[config.mk]
export PLATFORM = asap7
export DESIGN_NAME = card_dealer
export DESIGN_NICKNAME = d
export VERILOG_FILES = /design/src/rtl/card_dealer.sv
export SDC_FILE = /design/constraint.sdc
export NUM_CORES = 1
export LEC_CHECK = 0
export BUFFER_PORTS_ARGS = -buffer_cell BUFx2_ASAP7_75t_R
export CAP_MARGIN = 15
export CORE_UTILIZATION = 40
export CORNER = BC
export CTS_BUF_LIST = BUFx16f_ASAP7_75t_R
export CTS_CLUSTER_SIZE = 24
export DETAILED_ROUTE_END_ITERATION = 8
export GPL_ROUTABILITY_DRIVEN = 0
export GPL_TIMING_DRIVEN = 0
export PLACE_DENSITY_LB_ADDON = 0.12
export SKIP_CTS_REPAIR_TIMING = 1
export SLEW_MARGIN = 10
export SYNTH_ARGS = -nofsm -noshare
export SYNTH_HDL_FRONTEND = slang
export SYNTH_SLANG_ARGS = --single-unit
[constraint.sdc]
# times in ps, capacitances in fF
create_clock -name clk -period 210 [get_ports clk]
set_input_delay 0 -clock clk [delete_from_list [all_inputs] [get_ports clk]]
set_output_delay 0 -clock clk [all_outputs]
set_load 2 [all_outputs]
[src/rtl/card_dealer.sv]
// ---------------------------------------------------------------------------
// card_dealer
//
// Card source for the Baccarat datapath. A free-running rank counter cycles
// 1..13. On each rising edge of deal_req, the counter value is captured into
// the next free hand slot. Slots 0-2 hold the player hand and slots 3-5 hold
// the banker hand. Each slot is a stable 4-bit rank, where 0 means the slot
// is empty and is shown blank.
//
// Optional feature: when CARD_DEALER_SCORE_EN is defined, the block also
// registers Baccarat hand scores (pscore, dscore). That build requires
// NUM_SLOTS == 6.
//
// Ports:
//   clk       in   1            system clock, rising edge
//   resetb    in   1            asynchronous active-low reset
//   deal_req  in   1            deal request level; its rising edge deals
//   clear     in   1            synchronous pulse; empties all slots
//   slots     out  4*NUM_SLOTS  slot i at [4i+3:4i]; 0 = empty, 1..13 = rank
//   slot_idx  out  4            index of the next slot to fill, 0..NUM_SLOTS
//   deal_ack  out  1            pulse, the cycle after a card is written
//   overflow  out  1            pulse, the cycle after a deal edge while full
//   full      out  1            high when slot_idx == NUM_SLOTS
//   pscore    out  4            player score (CARD_DEALER_SCORE_EN only)
//   dscore    out  4            banker score (CARD_DEALER_SCORE_EN only)
// ---------------------------------------------------------------------------
module card_dealer #(
    parameter int NUM_SLOTS = 6
) (
    input  logic                   clk,
    input  logic                   resetb,
    input  logic                   deal_req,
    input  logic                   clear,
    output logic [4*NUM_SLOTS-1:0] slots,
    output logic [3:0]             slot_idx,
    output logic                   deal_ack,
    output logic                   overflow,
    output logic                   full
`ifdef CARD_DEALER_SCORE_EN
    ,
    output logic [3:0]             pscore,
    output logic [3:0]             dscore
`endif
);

    localparam logic [3:0] NUM_W = 4'(NUM_SLOTS);

    generate
        if (NUM_SLOTS < 1 || NUM_SLOTS > 8) begin : g_bad_num_slots
            $error("card_dealer: NUM_SLOTS must be in 1..8");
        end
    endgenerate

    typedef enum logic [1:0] {
        ST_EMPTY   = 2'd0,
        ST_PARTIAL = 2'd1,
        ST_FULL    = 2'd2
    } state_t;

    state_t                 state_r;
    state_t                 state_s;
    logic [3:0]             idx_r;
    logic [3:0]             idx_s;
    logic [3:0]             rank_r;
    logic                   req_q_r;
    logic                   deal_edge_s;
    logic                   wr_en_s;
    logic                   clr_s;
    logic                   ack_s;
    logic                   ovf_s;
    logic                   ack_r;
    logic                   ovf_r;
    logic                   full_r;
    logic [4*NUM_SLOTS-1:0] slots_r;

    assign deal_edge_s = deal_req & ~req_q_r;

    // Free-running rank counter: 1..13. Any out-of-range value folds back to 1.
    always_ff @(posedge clk or negedge resetb) begin
        if (!resetb) begin
            rank_r <= 4'd1;
        end else if (rank_r >= 4'd13) begin
            rank_r <= 4'd1;
        end else begin
            rank_r <= rank_r + 4'd1;
        end
    end

    // Delayed copy of deal_req for edge detection. It updates even when
    // clear is high, so a request held across a clear never deals.
    always_ff @(posedge clk or negedge resetb) begin
        if (!resetb) begin
            req_q_r <= 1'b0;
        end else begin
            req_q_r <= deal_req;
        end
    end

    // Next-state logic. A clear has priority and drops a simultaneous deal.
    always_comb begin
        state_s = state_r;
        idx_s   = idx_r;
        wr_en_s = 1'b0;
        clr_s   = 1'b0;
        ack_s   = 1'b0;
        ovf_s   = 1'b0;
        if (clear) begin
            clr_s   = 1'b1;
            idx_s   = 4'd0;
            state_s = ST_EMPTY;
        end else if (deal_edge_s) begin
            case (state_r)
                ST_EMPTY, ST_PARTIAL: begin
                    wr_en_s = 1'b1;
                    ack_s   = 1'b1;
                    idx_s   = idx_r + 4'd1;
                    if ((idx_r + 4'd1) == NUM_W) begin
                        state_s = ST_FULL;
                    end else begin
                        state_s = ST_PARTIAL;
                    end
                end
                ST_FULL: begin
                    ovf_s = 1'b1;
                end
                default: begin
                    // Illegal encoding: recover to an empty hand.
                    clr_s   = 1'b1;
                    idx_s   = 4'd0;
                    state_s = ST_EMPTY;
                end
            endcase
        end else begin
            state_s = state_r;
        end
    end

    // State, index and status-pulse registers.
    always_ff @(posedge clk or negedge resetb) begin
        if (!resetb) begin
            state_r <= ST_EMPTY;
            idx_r   <= 4'd0;
            full_r  <= 1'b0;
            ack_r   <= 1'b0;
            ovf_r   <= 1'b0;
        end else begin
            state_r <= state_s;
            idx_r   <= idx_s;
            full_r  <= (state_s == ST_FULL);
            ack_r   <= ack_s;
            ovf_r   <= ovf_s;
        end
    end

    // Slot storage: capture the pre-increment rank into the slot at idx_r.
    always_ff @(posedge clk or negedge resetb) begin
        if (!resetb) begin
            slots_r <= '0;
        end else if (clr_s) begin
            slots_r <= '0;
        end else begin
            for (int i = 0; i < NUM_SLOTS; i++) begin
                if (wr_en_s && (idx_r == 4'(i))) begin
                    slots_r[4*i +: 4] <= rank_r;
                end
            end
        end
    end

    assign slots    = slots_r;
    assign slot_idx = idx_r;
    assign deal_ack = ack_r;
    assign overflow = ovf_r;
    assign full     = full_r;

`ifdef CARD_DEALER_SCORE_EN
    generate
        if (NUM_SLOTS != 6) begin : g_bad_score_cfg
            $error("card_dealer: CARD_DEALER_SCORE_EN requires NUM_SLOTS == 6");
        end
    endgenerate

    // Baccarat card value: ranks 1..9 count face value; tens, faces and
    // empty slots count 0.
    function automatic logic [3:0] card_value(input logic [3:0] rank);
        if (rank >= 4'd1 && rank <= 4'd9) begin
            card_value = rank;
        end else begin
            card_value = 4'd0;
        end
    endfunction

    // Sum of three card values mod 10. The raw sum is at most 27.
    function automatic logic [3:0] hand_score(input logic [3:0] a,
                                              input logic [3:0] b,
                                              input logic [3:0] c);
        logic [4:0] sum;
        sum = {1'b0, card_value(a)} + {1'b0, card_value(b)} + {1'b0, card_value(c)};
        if (sum >= 5'd20) begin
            sum = sum - 5'd20;
        end else if (sum >= 5'd10) begin
            sum = sum - 5'd10;
        end else begin
            sum = sum;
        end
        hand_score = sum[3:0];
    endfunction

    logic [3:0] pscore_r;
    logic [3:0] dscore_r;

    // Scores follow the registered slots, one cycle behind them.
    always_ff @(posedge clk or negedge resetb) begin
        if (!resetb) begin
            pscore_r <= 4'd0;
            dscore_r <= 4'd0;
        end else begin
            pscore_r <= hand_score(slots_r[3:0], slots_r[7:4], slots_r[11:8]);
            dscore_r <= hand_score(slots_r[15:12], slots_r[19:16], slots_r[23:20]);
        end
    end

    assign pscore = pscore_r;
    assign dscore = dscore_r;
`endif

endmodule

==> impl_metrics.env <==
export IMPL_status="completed"
export IMPL_synthDistinctLibCells=26
export IMPL_finalPower_mw=0.578
export IMPL_vias=1973
export IMPL_p_leak_nw=18.4
export IMPL_setup_viol=0
export IMPL_die_w_um=10.2
export IMPL_wl_per_cell_um=1.65
export IMPL_rr_worst_depth=5
export IMPL_grt_max_degree=39
export IMPL_synth_seq_cells=38
export IMPL_ff2ff_setup_slack_ps=27
export IMPL_dp_cells=316
export IMPL_drive_above_1_share_pct=37.4
export IMPL_whs_endpoint="state_r[1]"
export IMPL_stdcell_area_um2=35.2
export IMPL_cts_tree="built"
export IMPL_timing_hold_ws_ps=0.724
export IMPL_wl_m2_um=221
export IMPL_clk_pin_slew_worst_paths_ps=9
export IMPL_slowest_stage="DFFASRHQNx1"
export IMPL_place_area_um2=33.0
export IMPL_dp_hpwl_um=380
export IMPL_end_kind="register"
export IMPL_cts_buffers_inserted=5
export IMPL_skew_ps=2.14
export IMPL_grt_overflow_total=0
export IMPL_io_pins=35
export IMPL_rsz0062_at_grt="false"
export IMPL_final_nets=273
export IMPL_fin_crit_ps=183
export IMPL_cp_start_kind="register"
export IMPL_hold_viol_final=0
export IMPL_antenna_left=0
export IMPL_cp_max_fo=10
export IMPL_portBuffers=34
export IMPL_yosysWarnings=1
export IMPL_r2r_start="req_q_r"
export IMPL_min_path_type="in -> reg"
export IMPL_crit_family="simple AND/OR/NAND/NOR gates"
export IMPL_drc=0
export IMPL_drt_total_wl_um=544
export IMPL_fp_coreArea_um2=66.0
export IMPL_relSlewSlack_pct=60.3
export IMPL_track_usage_pct=6.63
export IMPL_drt_pass1_iterations=3
export IMPL_die_area_um2=105
export IMPL_post_route_period_util_pct=87.3
export IMPL_crit_type="reg -> reg"
export IMPL_syn_avg_cell_area_um2=0.147
export IMPL_max_cap_violations=0
export IMPL_cp_required_ps=237
export IMPL_final_cells=330
export IMPL_rows=30
export IMPL_crit_chain="AND2x2, AND3x1, NOR2x1, BUFx2, OA211x2"
export IMPL_htreeDepth=2
export IMPL_clock_root_buffer="BUFx16f"
export IMPL_seq_area_frac_synth_pct=53.1
export IMPL_syn_area_um2=27.1
export IMPL_max_stage_delay_ps=51
export IMPL_dr_first_iter_drc_count=27
export IMPL_path_buf_inv=1
export IMPL_wl_m4_um=40
export IMPL_n_antenna_cell=0
export IMPL_syn_to_final_growth_pct=29.9
export IMPL_worstMarginPinSlew_ps=127
export IMPL_min_from="clear"
export IMPL_insertion_delay_ps=32
export IMPL_ir_drop_uv=5830
export IMPL_fmax_ghz=5.46
export IMPL_syn_inst=185
export IMPL_tns_ps=0
export IMPL_r2r_end="slots[14]"
export IMPL_vias_per_cell=5.98
export IMPL_cp_arrival_ps=210
export IMPL_hold_path_depth=4
export IMPL_die_height_um=10.2
export IMPL_cts_root_to_sink_buffers=2
export IMPL_grt_pass1_vias=1775
export IMPL_slew_violations=0
export IMPL_wl_m3_um=258
export IMPL_initial_utilization_pct=41.0
export IMPL_power_per_cell_area_nw_per_um2=16400
export IMPL_clock_sinks=38
export IMPL_grt_pass1_wl_um=845
[sequential cells by signal, indices dropped and copies added (netlist names)]
signal / flops
rank_r: 4
state_r: 2
overflow: 1
deal_ack: 1
slot_idx: 4
full: 1
req_q_r: 1
slots: 24
[layer usage]
| layer | part of all wire [%] | global-route usage, % |
|---|---|---|
| M7 | 0 | 0 |
| M2 | 41 | 15.0 |
| M5 | 4.2 | 2.34 |
| M3 | 47 | 12.7 |
| M4 | 7.4 | 2.52 |
| M6 | 0 | 0 |
[final cells by class]
type,count,area (um2)
fillers,389,30.9
flip-flops and latches,38,14.4
multi-input cells,99,10.2
repair buffers,40,2.92
well taps,60,1.75
inverters,38,1.71
tie cells,38,1.66
clock buffers,5,1.60
plain buffers,9,0.758
clock inverters,3,0.204
[cell usage in the layout, fill, tap and decap left out, types with 3 or more instances in the layout]
cell / n
AND3x1: 7
AO32x1: 3
OA211x2: 26
INVx1: 36
BUFx2: 46
AND2x2: 7
TIEHIx1: 38
DFFASRHQNx1: 38
INVx3: 3
NAND2x1: 10
OR2x2: 4
AND4x1: 6
BUFx16f: 5
AO21x1: 24
[logic make-up after synthesis]
kind of cell,share of synthesized area [%]
flops,53.1
fa+ha+maj,0.484
buf+inv,9.09
other cells,0.161
compound gates,22.2
simple gates,14.4
xor+xnor,0.592
[how the worst max path moves through the flow]
stage | from | endpoint | slack (ps) | cells past startpoint
floorplan | slot_idx[3] | slots[14] | 42 | 5
global placement | req_q_r | slots[16] | 30 | 5
detailed placement | slot_idx[3] | slots[14] | 29 | 5
CTS | slot_idx[3] | slots[2] | 28 | 5
global route | req_q_r | slots[14] | 21 | 5
finish | req_q_r | slots[14] | 27 | 5
[synth_stat cells]
master / count / area share, %
AND2x2: 7 / 2.3
AND3x1: 7 / 2.3
AND4x1: 6 / 2.3
AND5x1: 1 / 0.43
AND5x2: 1 / 1.1
AO21x1: 24 / 7.7
AO221x1: 1 / 0.54
AO32x1: 3 / 1.3
AOI211x1: 1 / 0.65
BUFx2: 6 / 1.6
BUFx3: 2 / 0.65
BUFx6f: 1 / 0.54
DFFASRHQNx1: 38 / 53
INVx1: 36 / 5.8
INVx2: 1 / 0.22
INVx3: 1 / 0.27
MAJx2: 1 / 0.48
NAND2x1: 10 / 3.2
NAND3x1: 1 / 0.59
NOR2x1: 2 / 0.65
OA211x2: 26 / 11
OA21x2: 2 / 0.75
OR2x2: 4 / 1.3
OR3x1: 1 / 0.32
TIEHIx1: 1 / 0.16
XOR2x2: 1 / 0.59
[worst min-delay path: stages]
cell	delay, ps
BUFx2	10
BUFx2	14
BUFx2	13
AOI211x1	6
[report_power, final]
| group | switching [mW] | internal [mW] |
|---|---|---|
| Combinational | 0.0402 | 0.0257 |
| Clock | 0.118 | 0.223 |
| Sequential | 0.00264 | 0.169 |
[metrics by stage]
step / setup slack (ps) / utilization (%)
after CTS: 27.7 / 52.6
final: 26.7 / 53.3
after floorplan: 41.7 / -
after detailed placement: 28.7 / 49.9
after global routing: 21.1 / 53.3
after global placement: 29.8 / 49.9
(Power assumes the default switching activity.)
